$ cat src/rtl/rcc_rsr_pkg.sv
// Shared definitions for the RCC reset-status flag generator: source indices,
// LSI handshake states and index helpers.
package rcc_rsr_pkg;

  localparam int unsigned SRC_LPWR2 = 0;
  localparam int unsigned SRC_LPWR1 = 1;
  localparam int unsigned SRC_WWDG2 = 2;
  localparam int unsigned SRC_WWDG1 = 3;
  localparam int unsigned SRC_IWDG2 = 4;
  localparam int unsigned SRC_IWDG1 = 5;
  localparam int unsigned SRC_SFT2  = 6;
  localparam int unsigned SRC_POR   = 7;
  localparam int unsigned SRC_SFT1  = 8;
  localparam int unsigned SRC_BOR   = 9;
  localparam int unsigned SRC_PIN   = 10;
  localparam int unsigned SRC_D2    = 11;
  localparam int unsigned SRC_OBL   = 12;

  localparam logic [4:0]  CAUSE_NONE            = 5'h1F;
  localparam logic [12:0] RST_FLAG_MASK_DEFAULT = 13'h0280;

  typedef enum logic [1:0] {
    LSI_OFF,
    LSI_START,
    LSI_RDY
  } lsi_state_e;

  function automatic logic [4:0] highest_set_idx(input logic [31:0] v);
    logic [4:0] idx;
    idx = CAUSE_NONE;
    for (int unsigned i = 0; i < 32; i++) begin
      if (v[i]) idx = 5'(i);
    end
    return idx;
  endfunction

  function automatic logic [4:0] lowest_set_idx(input logic [31:0] v);
    logic [4:0] idx;
    idx = CAUSE_NONE;
    for (int unsigned i = 32; i > 0; i--) begin
      if (v[i-1]) idx = 5'(i - 1);
    end
    return idx;
  endfunction

endpackage

$ cat src/rtl/rcc_rsr_flags_gen_cpu_view.sv
// One CPU's view of the reset status: sticky flags, RMVF control bit and the
// index of the most recently captured reset source.
module rcc_rsr_cpu_view
  import rcc_rsr_pkg::*;
#(
  parameter int unsigned          NUM_SRC       = 13,
  parameter logic [NUM_SRC-1:0]   RST_FLAG_MASK = NUM_SRC'(RST_FLAG_MASK_DEFAULT)
) (
  input  logic               clk_i,
  input  logic               rst_n_i,
  input  logic [NUM_SRC-1:0] evt_i,
  input  logic               rmvf_wren_i,
  input  logic               wdata_i,
  output logic [NUM_SRC-1:0] flags_o,
  output logic               rmvf_o,
  output logic [4:0]         cause_o
);

  localparam logic [4:0] RST_CAUSE = lowest_set_idx(32'(RST_FLAG_MASK));

  logic [NUM_SRC-1:0] flags_q, flags_d;
  logic               rmvf_q, rmvf_d;
  logic [4:0]         cause_q, cause_d;
  logic               clr;

  // A write of 1 wins over an event in the same cycle, so the clear takes
  // effect on the write edge rather than one cycle later.
  always_comb begin
    clr     = rmvf_q | (rmvf_wren_i & wdata_i);
    rmvf_d  = rmvf_wren_i ? wdata_i : rmvf_q;
    flags_d = flags_q | evt_i;
    cause_d = cause_q;
    if (clr) begin
      flags_d = '0;
      cause_d = CAUSE_NONE;
    end else if (|evt_i) begin
      cause_d = highest_set_idx(32'(evt_i));
    end
  end

  always_ff @(posedge clk_i) begin
    if (!rst_n_i) begin
      flags_q <= RST_FLAG_MASK;
      rmvf_q  <= 1'b0;
      cause_q <= RST_CAUSE;
    end else begin
      flags_q <= flags_d;
      rmvf_q  <= rmvf_d;
      cause_q <= cause_d;
    end
  end

  assign flags_o = flags_q;
  assign rmvf_o  = rmvf_q;
  assign cause_o = cause_q;

endmodule

$ cat src/rtl/rcc_rsr_flags_gen.sv
// Reset-status flag generator: synchronises and edge-detects reset sources,
// fans the events out to per-CPU views, and runs the LSI enable/ready handshake.
module rcc_rsr_flags_gen
  import rcc_rsr_pkg::*;
#(
  parameter int unsigned        NUM_CPU       = 2,
  parameter int unsigned        NUM_SRC       = 13,
  parameter logic [NUM_SRC-1:0] RST_FLAG_MASK = NUM_SRC'(RST_FLAG_MASK_DEFAULT),
  parameter int unsigned        LSI_STARTUP   = 16,
  parameter int unsigned        SYNC_STAGES   = 2
) (
  input  logic                       clk,
  input  logic                       rst_n,
  input  logic [NUM_SRC-1:0]         rst_src,
  input  logic [NUM_CPU-1:0]         rmvf_wren,
  input  logic                       lsion_wren,
  input  logic                       wdata,
  output logic [NUM_CPU*NUM_SRC-1:0] rsr_flags,
  output logic [NUM_CPU-1:0]         rsr_rmvf,
  output logic [NUM_CPU*5-1:0]       last_cause,
  output logic                       lsion,
  output logic                       lsirdy
);

  localparam int unsigned      CNT_W    = $clog2(LSI_STARTUP + 1);
  localparam logic [CNT_W-1:0] CNT_MAX  = '1;
  localparam logic [CNT_W-1:0] CNT_LAST = CNT_W'(LSI_STARTUP - 1);

  logic [SYNC_STAGES-1:0][NUM_SRC-1:0] sync_q;
  logic [NUM_SRC-1:0]                  prev_q;
  logic [NUM_SRC-1:0]                  evt;

  always_ff @(posedge clk) begin
    if (!rst_n) begin
      sync_q <= '0;
      prev_q <= '0;
    end else begin
      sync_q <= {sync_q[SYNC_STAGES-2:0], rst_src};
      prev_q <= sync_q[SYNC_STAGES-1];
    end
  end

  assign evt = sync_q[SYNC_STAGES-1] & ~prev_q;

  for (genvar c = 0; c < NUM_CPU; c++) begin : g_cpu
    rcc_rsr_cpu_view #(
      .NUM_SRC       (NUM_SRC),
      .RST_FLAG_MASK (RST_FLAG_MASK)
    ) u_view (
      .clk_i       (clk),
      .rst_n_i     (rst_n),
      .evt_i       (evt),
      .rmvf_wren_i (rmvf_wren[c]),
      .wdata_i     (wdata),
      .flags_o     (rsr_flags[c*NUM_SRC +: NUM_SRC]),
      .rmvf_o      (rsr_rmvf[c]),
      .cause_o     (last_cause[c*5 +: 5])
    );
  end

  lsi_state_e       state_q, state_d;
  logic [CNT_W-1:0] cnt_q, cnt_d;
  logic             lsion_q, lsirdy_q;

  always_comb begin
    state_d = state_q;
    cnt_d   = cnt_q;
    unique case (state_q)
      LSI_OFF: begin
        if (lsion_wren && wdata) begin
          state_d = LSI_START;
          cnt_d   = '0;
        end
      end
      LSI_START: begin
        if (lsion_wren && !wdata) begin
          state_d = LSI_OFF;
          cnt_d   = '0;
        end else begin
          if (cnt_q != CNT_MAX) cnt_d = cnt_q + CNT_W'(1);
          if (cnt_q == CNT_LAST) state_d = LSI_RDY;
        end
      end
      LSI_RDY: begin
        if (lsion_wren && !wdata) begin
          state_d = LSI_OFF;
          cnt_d   = '0;
        end
      end
      default: begin
        state_d = LSI_OFF;
        cnt_d   = '0;
      end
    endcase
  end

  // Outputs are registered from the next state so they change on the same
  // edge as the state itself.
  always_ff @(posedge clk) begin
    if (!rst_n) begin
      state_q  <= LSI_OFF;
      cnt_q    <= '0;
      lsion_q  <= 1'b0;
      lsirdy_q <= 1'b0;
    end else begin
      state_q  <= state_d;
      cnt_q    <= cnt_d;
      lsion_q  <= (state_d != LSI_OFF);
      lsirdy_q <= (state_d == LSI_RDY);
    end
  end

  assign lsion  = lsion_q;
  assign lsirdy = lsirdy_q;

endmodule

$ cat config.mk
export PLATFORM = asap7
export DESIGN_NAME = rcc_rsr_flags_gen
export DESIGN_NICKNAME = d
export VERILOG_FILES = /design/src/rtl/rcc_rsr_pkg.sv /design/src/rtl/rcc_rsr_flags_gen_cpu_view.sv /design/src/rtl/rcc_rsr_flags_gen.sv
export SDC_FILE = /design/constraint.sdc
export NUM_CORES = 1
export LEC_CHECK = 0
export ABC_AREA = 0
export BUFFER_PORTS_ARGS = -buffer_cell BUFx2_ASAP7_75t_R
export CAP_MARGIN = 10
export CELL_PAD_IN_SITES_DETAIL_PLACEMENT = 0
export CELL_PAD_IN_SITES_GLOBAL_PLACEMENT = 2
export CORE_MARGIN = 1.5
export CORE_UTILIZATION = 40
export CORNER = BC
export DETAILED_ROUTE_END_ITERATION = 8
export MAX_ROUTING_LAYER = M5
export PLACE_DENSITY = 0.92
export SLEW_MARGIN = 40
export SYNTH_ARGS = -nofsm -noshare
export SYNTH_HDL_FRONTEND = slang
export SYNTH_SLANG_ARGS = --single-unit
$ cat constraint.sdc
# times in ps, capacitances in fF
create_clock -name clk -period 235 [get_ports clk]
set_input_delay 0 -clock clk [delete_from_list [all_inputs] [get_ports clk]]
set_output_delay 0 -clock clk [all_outputs]
set_load 3 [all_outputs]
== Word-level counts from Yosys, hierarchy flattened ==
Index checks and enable logic that the tools add are counted.
Word-level totals
  register bits: 86
  bits in latches: 0
  bits in writable memories: 0
  ROM bits: 0
  bits of input ports: 19
  output and inout bits: 40
  logic and storage cells: 75
  memories kept: 0
Cells by class
  add/sub/neg operators: 1
  $mul: 0
  div/mod/pow operators: 0
  $lt $le $gt $ge: 0
  equal/unequal tests: 8
  shifts and indexed selects: 0
  mux-type cells: 29
  bitwise logic cells: 9
  reductions and logical operators: 11
Operator list (number)
  $mux W5: 21
  $or A13 B13 Y13: 2
  $mux W10: 2
  $pmux W5 S3: 1
  $and A13 B13 Y13: 1
  $not A13 Y13: 1
  $reduce_or A13 Y1: 1
  $mux W2: 4
  $pmux W2 S3: 1
  $reduce_bool A2 Y1: 3
  $add A5 B1 Y5 const B: 1
  $eq A5 B4 Y1 const B: 1
  $ne A5 B5 Y1 const B: 1
  $eq A2 B2 Y1 const B: 2
  $ne A2 B2 Y1 const B: 2
  $reduce_or A2 Y1: 2
  $ne A3 B3 Y1 const B: 1
  $reduce_and A3 Y1: 1
  $and A1 B1 Y1: 2
  $eq A2 B1 Y1 const B: 1
  $logic_and A1 B1 Y1: 2
  $logic_not A2 Y1: 1
  $or A1 B1 Y1: 2
  $logic_not A1 Y1: 1
  $not A1 Y1: 1

== Logic depth before layout (Yosys ltp) ==
Gate-level depths: netlist of run 1.
  word-level depth: 17
  depth in mapped cells: 6
  depth with buffers taken out: 5

== Modules after synthesis ==
A second synthesis of run 1 with hierarchy kept.
Second synthesis, totals
  cell total of the unflattened synthesis: 371
  area, all modules: 47.502 um^2
Modules (own cells, without submodules)
  rcc_rsr_cpu_view: times used 2, cells an instance 101, area an instance 11.999 um^2, sequential area each 5.540 um^2
  rcc_rsr_flags_gen: times used 1, cells an instance 169, area an instance 23.503 um^2, sequential area each 13.705 um^2

== Least setup slack after synthesis of run 1 ==
OpenSTA, ideal clock, no wires.
  path kind: register to register
  start: register cnt_q[0]
  end: register lsion_q, in the netlist lsion
  library setup time: 6.8 ps
  data arrival time: 152.6 ps
  required time: 228.2 ps
  setup slack: 75.6 ps
  stages on the path, launching flop included: 6
  path buffers: 1
  clock period less this slack: 159.4 ps
  path through: DFFHQNx1 -> OR3x2 -> OR3x1 -> OA211x2 -> BUFx6f -> OR2x6
Between the ends
  longest elaborated chain between the ends: 5
Ends and longest elaborated chain
  start, declared: line rcc_rsr_flags_gen.sv:62  | logic [CNT_W-1:0] cnt_q, cnt_d;
  start signal, assigned: line rcc_rsr_flags_gen.sv:107  | cnt_q <= cnt_d;
  $eq A5 B4 Y1: line rcc_rsr_flags_gen.sv:81  | if (cnt_q == CNT_LAST) state_d = LSI_RDY;
  $mux W2: line rcc_rsr_flags_gen.sv:81
  $mux W2: line rcc_rsr_flags_gen.sv:76  | if (lsion_wren && !wdata) begin
  $pmux W2 S3: line rcc_rsr_flags_gen.sv:68  | unique case (state_q)
  $reduce_bool A2 Y1: line rcc_rsr_flags_gen.sv:108  | lsion_q <= (state_d != LSI_OFF);
  end signal, assigned: line rcc_rsr_flags_gen.sv:108
  end, declared: line rcc_rsr_flags_gen.sv:63  | logic lsion_q, lsirdy_q;
No other way between the ends.
A chain may end at the register's enable or synchronous reset.

== Final worst setup path of run 1 ==
  start: register sync_q[22] (netlist bit)
  end: register g_cpu[0].u_view.cause_q[4]
Between the ends
  longest elaborated chain between the ends: 7
  elaborated cells between the ends (all ways): 9
  those cells by class: 6 x mux; 1 x bitwise; 2 x reduce/logical
Ends and longest elaborated chain
  start, declared: line rcc_rsr_flags_gen.sv:29  | logic [SYNC_STAGES-1:0][NUM_SRC-1:0] sync_q;
  start signal, assigned: line rcc_rsr_flags_gen.sv:38  | sync_q <= {sync_q[SYNC_STAGES-2:0], rst_src};
  $and A13 B13 Y13 (*): line rcc_rsr_flags_gen.sv:43  | assign evt = sync_q[SYNC_STAGES-1] & ~prev_q;
  $mux W5 (4 in series): line rcc_rsr_pkg.sv:32  | if (v[i]) idx = 5'(i);
  $mux W5: line rcc_rsr_flags_gen_cpu_view.sv:36  | end else if (|evt_i) begin
  $mux W5: line rcc_rsr_flags_gen_cpu_view.sv:33  | if (clr) begin
  end signal, assigned: line rcc_rsr_flags_gen_cpu_view.sv:49  | cause_q <= cause_d;
  end, declared: line rcc_rsr_flags_gen_cpu_view.sv:23  | logic [4:0] cause_q, cause_d;
Mark *: on every way between the ends. The rest lies on a longest branch, timed or not. The select of a mux whose other input is x is not followed.

==> results of run 1 <==
[worst min-delay path by stage]
stage	from	endpoint	slack, ps	cells after the start
2_1_floorplan	rst_src[0]	sync_q[0]$_SDFF_PN0_	2	1
3_3_place_gp	rst_src[1]	sync_q[1]$_SDFF_PN0_	14	2
3_5_place_dp	rst_src[9]	sync_q[9]$_SDFF_PN0_	14	2
4_1_cts	lsion_wren	state_q[0]$_SDFF_PN0_	2	4
5_1_grt	lsion_wren	state_q[0]$_SDFF_PN0_	1	4
6_report	rst_n	cnt_q[3]$_SDFFE_PN0P_	3	3
[registers in the layout, indices dropped and copies added, names as in the netlist]
register,cells
cnt_q,5
g_cpu.u_view.cause_o,10
g_cpu.u_view.flags_o,26
g_cpu.u_view.rmvf_o,2
lsion,1
prev_q,13
state_q,2
sync_q,26
[critical path: cells and delay by family, from the launching register on]
kind	cells	cell delay, ps
AOI/OAI and AO/OA	2	38
buffers and inverters	2	27
DFF	1	37
and+or+nand+nor	2	63
[metrics by stage]
stage / setup WS, ps / total power, W / hold slack [ps]
global route: 57.3 / 0.00117 / 1.04
floorplan: 75.6 / 0.000718 / 2.15
finish: 60.9 / 0.00114 / 2.68
detailed placement: 66.6 / 0.000747 / 13.8
CTS: 62.8 / 0.00114 / 1.97
global placement: 68.2 / 0.000747 / 13.8
[layout make-up]
type | instances | area [µm²]
Clock inverter | 3 | 0.292
Multi-Input combinational cell | 168 | 17.5
Sequential cell | 85 | 24.8
Inverter | 61 | 2.67
Fill cell | 585 | 54.3
Clock buffer | 12 | 1.71
Tap cell | 78 | 2.27
Timing Repair Buffer | 124 | 9.08
[per-layer routing]
metal / track usage [%] / vias to the layer above / routed length (µm)
M1: - / 1297 / -
M2: 11.2 / 1538 / 327
M3: 9.18 / 126 / 348
M4: 1.53 / 41 / 42
M5: 2.73 / 0 / 38
M6: - / 0 / 0
M7: - / - / 0
[power by group]
group	total, W	leakage, nW	switching (W)	internal, W
logic	0.000165	19.6	0.0000828	0.0000826
registers	0.000583	13.6	0.0000124	0.000571
clock network	0.000387	1.69	0.000190	0.000197
total	0.00114	34.8	0.000286	0.000850
[cells in the mapped netlist]
library cell	n
OR3x2	1
OR4x1	1
DFFHQNx1	85
BUFx8	2
AO32x1	1
AO222x2	1
AOI22x1	6
INVx1	61
AND3x1	10
AO211x2	1
AOI221x1	1
OR2x2	1
AOI21x1	18
BUFx6f	1
OA21x2	10
NAND2x1	13
AO21x1	14
OAI21x1	4
OR3x1	6
BUFx2	7
AO22x1	4
AND4x1	4
BUFx3	3
OA211x2	16
AND5x2	1
OR2x6	1
OR2x4	1
XOR2x1	1
NOR2x1	18
AO221x1	2
AND2x2	32
[kinds of logic (layout without fill, tap and decap cells)]
kind of cell / count (synthesis) / in the layout / synth area share [%]
AND/OR/NAND/NOR: 89 / 89 / 17.7
flip-flops: 85 / 85 / 53.7
buffers and inverters: 74 / 200 / 8.52
XOR/XNOR: 1 / 1 / 0.379
AO/OA/AOI/OAI: 78 / 78 / 19.7
==> reports/results.txt, run 1 <==
critical path's slowest cell - AND3x1
CP Cell Sequence - INVx1 > AOI22x1 > AND3x1 > AND3x1 > OA21x2 > BUFx2
Reg clk slew, reported paths - 20 ps
worst relative slew slack - 70.5%
Detailed Route Iter0 Violations - 111
die width - 13.7 µm
share of layout cells above drive strength 1 - 45.0%
Finished Layout Cells - 531
PD cells - 19500 nW/µm²
Critical Path End - g_cpu[0].u_view.cause_o[4]$_SDFFE_PN0P_
crit start category - register
commonest non-fill, non-tap cell in the layout - BUFx2
first-pass GRT wire length - 1240 µm
Critical R2R Launch - sync_q[22]$_SDFF_PN0_
Yosys cell types - 31
final setup fails - 0
grt total ovfl - 0
pin count of the biggest net entering global routing - 33
Clk Latency, worst-skew pair - 47 ps
clock buffer depth - 2
post-CTS setup buffers - 0
clk sinks - 85
arrival time worst endpoint - 214 ps
Area Overhead vs Synth - 26.2%
Tot GR Track Use - 6.51%
vias per cell - 5.65
final critical-path required period - 174 ps
CTS Buf Count - 9
CTS H-tree lvls - 3
CTS tree - built
sequential share of the synthesized area - 53.7%
Initial Utilization - 41.0%
FMAX - 5750 MHz
DP Area - 51.7 µm²
RSZ-0062 raised after global routing - no
post-route setup TNS - 0 ps
max cap viols - 0
Synth Instances - 327
Ports - 59
die area - 189 µm²
FF-to-FF End - g_cpu[0].u_view.cause_o[4]$_SDFFE_PN0P_
Final Max Tran Viols - 0
#FFs+latches synth - 85
CP Launch Point - sync_q[22]$_SDFF_PN0_
Design Area, Final - 58.3 µm²
Hold Crit Class - in -> reg
vias post-DR - 3002
Synth top area share - 53.7%
height of the die - 13.7 µm
Rows - 39
R2R setup slack - 61 ps
cts hold-fix bufs - 63
Post-Syn Area - 46.2 µm²
crit path max fanout - 9
DRC viols - 0
post-DP HPWL - 569 µm
Avg Inst Size Synth - 0.141 µm²
most frequent cells in the layout - BUFx2, DFFHQNx1, INVx1, AND2x2
WL/cell - 1.42 µm
core area - 113 µm²
WP data required - 275 ps
TritonRoute pass-1 iters - 3
Final Hold Vio Count - 0
Final ANT Viol Nets - 0
Post-CTS Resized - 0
net count reported at finish - 468
syn nets - 346
R2R depth - 6
port bufs - 58
GPL Wtd Cong - 0.574
Syn. warnings - 1
Max stage delay on crit path - 40 ps
final core occ - 51.8%
Setup crit end kind - register
Pleak - 34.8 nW
worst-margin pin slew - 94.5 ps
top cells by area, synth - DFFHQNx1, AND2x2, INVx1
clk root buf - BUFx4
Synth area leader - DFFHQNx1
outcome - completed
total wire length - 756 µm
Final Cycle Share - 74.1%
diode count - 0
VDD IR max - 8310 µV
Critical Setup Path Class - reg -> reg
vias in the first global route - 2716
clock skew - 3.11 ps
placed insts - 453
most frequent cell on the critical path - AND3x1
No activity file was read; power rests on OpenSTA's default activity.
==> run 2, diff against run 1 <==
Settings changed: CORE_UTILIZATION 40 to 37, PLACE_DENSITY 0.92 to 0.87.
Clock period 235 ps to 175 ps, I/O delays scaled along.
==> reports/results.txt, run 2 (synthesis gave the netlist of run 1 again) <==
share of layout cells above drive strength 1 - 46.3% (was 45.0%)
Critical R2R Launch - sync_q[13]$_SDFF_PN0_ (was sync_q[22]$_SDFF_PN0_)
Pleak - 35.6 nW (was 34.8 nW)
Finished Layout Cells - 540 (was 531)
WL M2 - 337 µm (was 327 µm)
wire length on M3 - 348 µm (unchanged)
placed insts - 460 (was 453)
vias post-DR - 3019 (was 3002)
port bufs - 58 (unchanged)
Rows - 40 (was 39)
R2R depth - 6 (unchanged)
FF-to-FF End - g_cpu[0].u_view.cause_o[4]$_SDFFE_PN0P_ (unchanged)
CTS tree - built (unchanged)
Clk Latency, worst-skew pair - 48 ps (was 47 ps)
final core occ - 49.1% (was 51.8%)
Setup crit end kind - register (unchanged)
VDD IR max - 10800 µV (was 8310 µV)
total wire length - 780 µm (was 756 µm)
Critical Setup Path Class - reg -> reg (unchanged)
clock buffer depth - 2 (unchanged)
final setup fails - 0 (unchanged)
vias in the first global route - 2902 (was 2716)
max cap viols - 0 (unchanged)
R2R setup slack - 7 ps (was 61 ps)
first-pass GRT wire length - 1290 µm (was 1240 µm)
pin count of the biggest net entering global routing - 31 (was 33)
die area - 201 µm² (was 189 µm²)
WL M4 - 54 µm (was 42 µm)
die width - 14.2 µm (was 13.7 µm)
outcome - completed (unchanged)
commonest non-fill, non-tap cell in the layout - BUFx2 (unchanged)
height of the die - 14.2 µm (was 13.7 µm)
Initial Utilization - 38.4% (was 41.0%)
crit start category - register (unchanged)
core area - 120 µm² (was 113 µm²)
arrival time worst endpoint - 208 ps (was 214 ps)
Reg clk slew, reported paths - 19 ps (was 20 ps)
Final ANT Viol Nets - 0 (unchanged)
Final Hold Vio Count - 0 (unchanged)
post-route setup TNS - 0 ps (unchanged)
WP data required - 215 ps (was 275 ps)
Final Cycle Share - 96.1% (was 74.1%)
FMAX - 5950 MHz (was 5750 MHz)
post-DP HPWL - 587 µm (was 569 µm)
clk sinks - 85 (unchanged)
CTS H-tree lvls - 3 (unchanged)
Tot GR Track Use - 6.61% (was 6.51%)
net count reported at finish - 475 (was 468)
Ports - 59 (unchanged)
worst relative slew slack - 83.2% (was 70.5%)
hold depth - 4 (was 3)
crit path max fanout - 9 (unchanged)
Hold Worst Slack - 2.57 ps (was 2.68 ps)
Hold Crit Class - in -> reg (unchanged)
diode count - 0 (unchanged)
PD cells - 26300 nW/µm² (was 19500 nW/µm²)
vias per cell - 5.59 (was 5.65)
clk root buf - BUFx4 (unchanged)
final critical-path required period - 168 ps (was 174 ps)
RSZ-0062 raised after global routing - no (unchanged)
clock skew - 2.92 ps (was 3.11 ps)
DRC viols - 0 (unchanged)
Final Max Tran Viols - 0 (unchanged)
Detailed Route Iter0 Violations - 59 (was 111)
CTS Buf Count - 9 (unchanged)
grt total ovfl - 0 (unchanged)
GPL Wtd Cong - 0.546 (was 0.574)
post-CTS setup buffers - 0 (unchanged)
Area Overhead vs Synth - 27.8% (was 26.2%)
WL/cell - 1.44 µm (was 1.42 µm)
Hold Crit Endpoint - state_q[0]$_SDFF_PN0_ (was cnt_q[3]$_SDFFE_PN0P_)
worst-margin pin slew - 53.9 ps (was 94.5 ps)
Worst Hold Launch - lsion_wren (was rst_n)
most frequent cells in the layout - BUFx2, DFFHQNx1, INVx1, AND2x2 (unchanged)
TritonRoute pass-1 iters - 2 (was 3)
Pwr Total - 0.00155 W (was 0.00114 W)
[run 2: repair_timing]
item | CTS | global route
resized for setup | 0 | 2
hold buffers | 65 | 0
endpoints found under the hold margin | 32 | 0
endpoints found under the setup margin | 0 | 1
[run 2: worst max path at each step]
stage	depth (start not counted)	to	from	slack [ps]
after floorplan	5	lsion$_SDFF_PN0_	cnt_q[0]$_SDFFE_PN0P_	16
after global placement	5	g_cpu[1].u_view.cause_o[4]$_SDFFE_PN0P_	sync_q[13]$_SDFF_PN0_	15
after detailed placement	5	g_cpu[0].u_view.cause_o[4]$_SDFFE_PN0P_	sync_q[23]$_SDFF_PN0_	12
after CTS	6	g_cpu[0].u_view.cause_o[4]$_SDFFE_PN0P_	sync_q[23]$_SDFF_PN0_	5
after global routing	6	g_cpu[0].u_view.cause_o[4]$_SDFFE_PN0P_	sync_q[13]$_SDFF_PN0_	0.5
final	6	g_cpu[0].u_view.cause_o[4]$_SDFFE_PN0P_	sync_q[13]$_SDFF_PN0_	7
[run 2: layout make-up]
class / count / area (µm²)
inverters: 61 / 2.68
well taps: 80 / 2.33
fillers: 621 / 61.1
clock inverters: 1 / 0.102
flip-flops and latches: 85 / 24.8
clock buffers: 14 / 1.97
repair buffers: 131 / 9.67
multi-input cells: 168 / 17.5
[run 2: through the flow]
step / setup WS, ps / instance area [µm²]
final: 6.87 / 59.0
after global routing: 0.541 / 59.0
after CTS: 4.60 / 59.0
after detailed placement: 12.5 / 52.2
after global placement: 15.2 / 52.2
after floorplan: 15.6 / 46.2
[run 2: where the power goes]
part,switching (W),internal (W)
clock,0.000246,0.000294
combinational,0.000112,0.000115
sequential,0.0000164,0.000767
[run 2: worst max-delay path, cell delays in order (launching register included)]
cell and delay [ps]:
DFFHQNx1 43, INVx1 13, NAND2x1 19, AND5x2 37, AND3x1 20, OA21x2 15
BUFx2 12
[run 2: metal layers]
| metal | global-route usage (%) | vias up | part of all wire (%) |
|---|---|---|---|
| M2 | 10.8 | 1555 | 43 |
| M7 | - | - | 0 |
| M6 | - | 0 | 0 |
| M1 | - | 1311 | - |
| M5 | 2.51 | 0 | 5.3 |
| M4 | 1.96 | 41 | 6.9 |
| M3 | 9.66 | 112 | 45 |
==> run 3, diff against run 2 <==
Settings changed: CELL_PAD_IN_SITES_DETAIL_PLACEMENT 0 to 2, CTS_CLUSTER_SIZE from default to 14.
==> reports/results.txt, run 3 (synthesis gave the netlist of run 1 again) <==
CP Launch Point - sync_q[13]$_SDFF_PN0_ (unchanged)
vias post-DR - 3104 (was 3019)
worst relative slew slack - 82.0% (was 83.2%)
final setup fails - 0 (unchanged)
critical path's slowest cell - DFFHQNx1 (unchanged)
FILL cells - 814 (was 621)
Ports - 59 (unchanged)
Critical Path End - g_cpu[0].u_view.cause_o[4]$_SDFFE_PN0P_ (unchanged)
M3 usage - 12.8% (was 9.66%)
WL/cell - 1.76 µm (was 1.44 µm)
CTS H-tree lvls - 3 (unchanged)
M4 Use GR - 1.90% (was 1.96%)
area of the multi-input gates - 17.5 µm² (unchanged)
Max stage delay on crit path - 43 ps (about the same)
share of layout cells above drive strength 1 - 46.8% (was 46.3%)
Tot GR Track Use - 7.89% (was 6.61%)
placed insts - 460 (unchanged)
vias per cell - 5.71 (was 5.59)
crit start category - register (unchanged)
Final Hold Vio Count - 0 (unchanged)
clk sinks - 85 (unchanged)
FF-to-FF End - g_cpu[0].u_view.cause_o[4]$_SDFFE_PN0P_ (unchanged)
post-route setup TNS - 0 ps (unchanged)
Finished Layout Cells - 544 (was 540)
Final ANT Viol Nets - 0 (unchanged)
Initial Utilization - 38.4% (unchanged)
height of the die - 14.2 µm (unchanged)
crit path max fanout - 7 (was 9)
Rows - 40 (unchanged)
outcome - completed (unchanged)
final critical-path required period - 165 ps (was 168 ps)
Detailed Route Iter0 Violations - 54 (was 59)
Final Max Tran Viols - 0 (unchanged)
GPL Wtd Cong - 0.546 (unchanged)
CP Cell Sequence - INVx1 > NAND2x1 > AND5x2 > AND3x1 > OA21x2 > BUFx2 (unchanged)
R2R setup slack - 10 ps (was 7 ps)
Top Usage Layer GRT - M3 (was M2)
clk root buf - BUFx4 (unchanged)
port bufs - 58 (unchanged)
net count reported at finish - 478 (was 475)
Final Cycle Share - 94.5% (was 96.1%)
post-DP HPWL - 683 µm (was 587 µm)
worst-margin pin slew - 57.6 ps (was 53.9 ps)
vias in the first global route - 3320 (was 2902)
most frequent cells in the layout - BUFx2, DFFHQNx1, INVx1, AND2x2 (unchanged)
diode count - 0 (unchanged)
Clk Latency, worst-skew pair - 49 ps (was 48 ps)
PD cells - 26100 nW/µm² (was 26300 nW/µm²)
final core occ - 49.3% (was 49.1%)
FMAX - 6040 MHz (was 5950 MHz)
core area - 120 µm² (unchanged)
Area Overhead vs Synth - 28.2% (was 27.8%)
total wire length - 957 µm (was 780 µm)
first-pass GRT wire length - 1540 µm (was 1290 µm)
WP data required - 215 ps (about the same)
CTS Buf Count - 9 (unchanged)
die width - 14.2 µm (unchanged)
max cap viols - 0 (unchanged)
RSZ-0062 raised after global routing - no (unchanged)
CTS tree - built (unchanged)
DRC viols - 0 (unchanged)
Critical Setup Path Class - reg -> reg (unchanged)
Setup crit end kind - register (unchanged)
VDD IR max - 12400 µV (was 10800 µV)
clock buffer depth - 2 (unchanged)
TritonRoute pass-1 iters - 2 (unchanged)
arrival time worst endpoint - 206 ps (was 208 ps)
Hold Worst Slack - 3.10 ps (was 2.57 ps)
clock skew - 4.29 ps (was 2.92 ps)
R2R depth - 6 (unchanged)
die area - 201 µm² (unchanged)
Critical R2R Launch - sync_q[13]$_SDFF_PN0_ (unchanged)
hold depth - 4 (unchanged)
GR M2 Demand/Resource - 12.2% (was 10.8%)
Hold Crit Class - in -> reg (unchanged)
Pleak - 35.7 nW (was 35.6 nW)
storage element area - 24.8 µm² (unchanged)
Reg clk slew, reported paths - 20 ps (was 19 ps)
grt total ovfl - 0 (unchanged)
commonest non-fill, non-tap cell in the layout - BUFx2 (unchanged)
pin count of the biggest net entering global routing - 31 (unchanged)
run 3: changes by cell type in the layout (fill, tap and decap cells not counted), sizes merged:
| cell | delta |
|---|---|
| BUF | +2 |
| INV | +2 |
run 3: metrics by stage:
| step | setup slack (ps) | total power (W) | instance area [µm²] |
|---|---|---|---|
| global placement | 15.2 | 0.00101 | 52.2 |
| detailed placement | 12.2 | 0.00101 | 52.2 |
| finish | 9.57 | 0.00155 | 59.2 |
| CTS | 3.74 | 0.00155 | 58.9 |
| global route | 2.98 | 0.00159 | 59.2 |
| floorplan | 15.6 | 0.000964 | 46.2 |
run 3: layout make-up:
type / count / area share (%)
Clock inverter: 3 / 0.468
Timing Repair Buffer: 134 / 16.8
Sequential cell: 85 / 41.9
Clock buffer: 13 / 2.93
Multi-Input combinational cell: 168 / 29.5
Tap cell: 80 / 3.94
Inverter: 61 / 4.53
run 3: routing by layer:
metal | up-vias | part of all wire (%) | wire, µm
M2 | 1650 | 40 | 384
M4 | 35 | 5.1 | 49
M6 | 0 | 0 | 0
M7 | - | 0 | 0
M5 | 0 | 4.4 | 42
M3 | 101 | 50 | 481
M1 | 1318 | - | -
run 3: repair_timing:
item,in CTS,in global routing
endpoints found under the setup margin,0,1
setup buffers,0,3
endpoints found under the hold margin,32,0
hold buffers,65,0
gates resized for setup,0,2
run 3: worst max-delay path, delay by kind of cell (launching register included):
kind	cells	cell delay, ps
AO/OA/AOI/OAI	1	15
flip-flops	1	43
AND/OR/NAND/NOR	3	73
buffers and inverters	2	25
run 3: how the worst min path moves through the flow:
stage / start / end / slack, ps
after global routing: lsion_wren / state_q[0]$_SDFF_PN0_ / 2
after CTS: lsion_wren / state_q[0]$_SDFF_PN0_ / 2
after global placement: rst_src[9] / sync_q[9]$_SDFF_PN0_ / 14
after floorplan: rst_src[0] / sync_q[0]$_SDFF_PN0_ / 2
final: lsion_wren / state_q[0]$_SDFF_PN0_ / 3
after detailed placement: rst_src[6] / sync_q[6]$_SDFF_PN0_ / 14
run 3: report_power, final:
part	switching, W	total (W)	internal (W)
combinational	0.000118	0.000236	0.000119
sequential	0.0000169	0.000783	0.000766
clock	0.000262	0.000526	0.000264
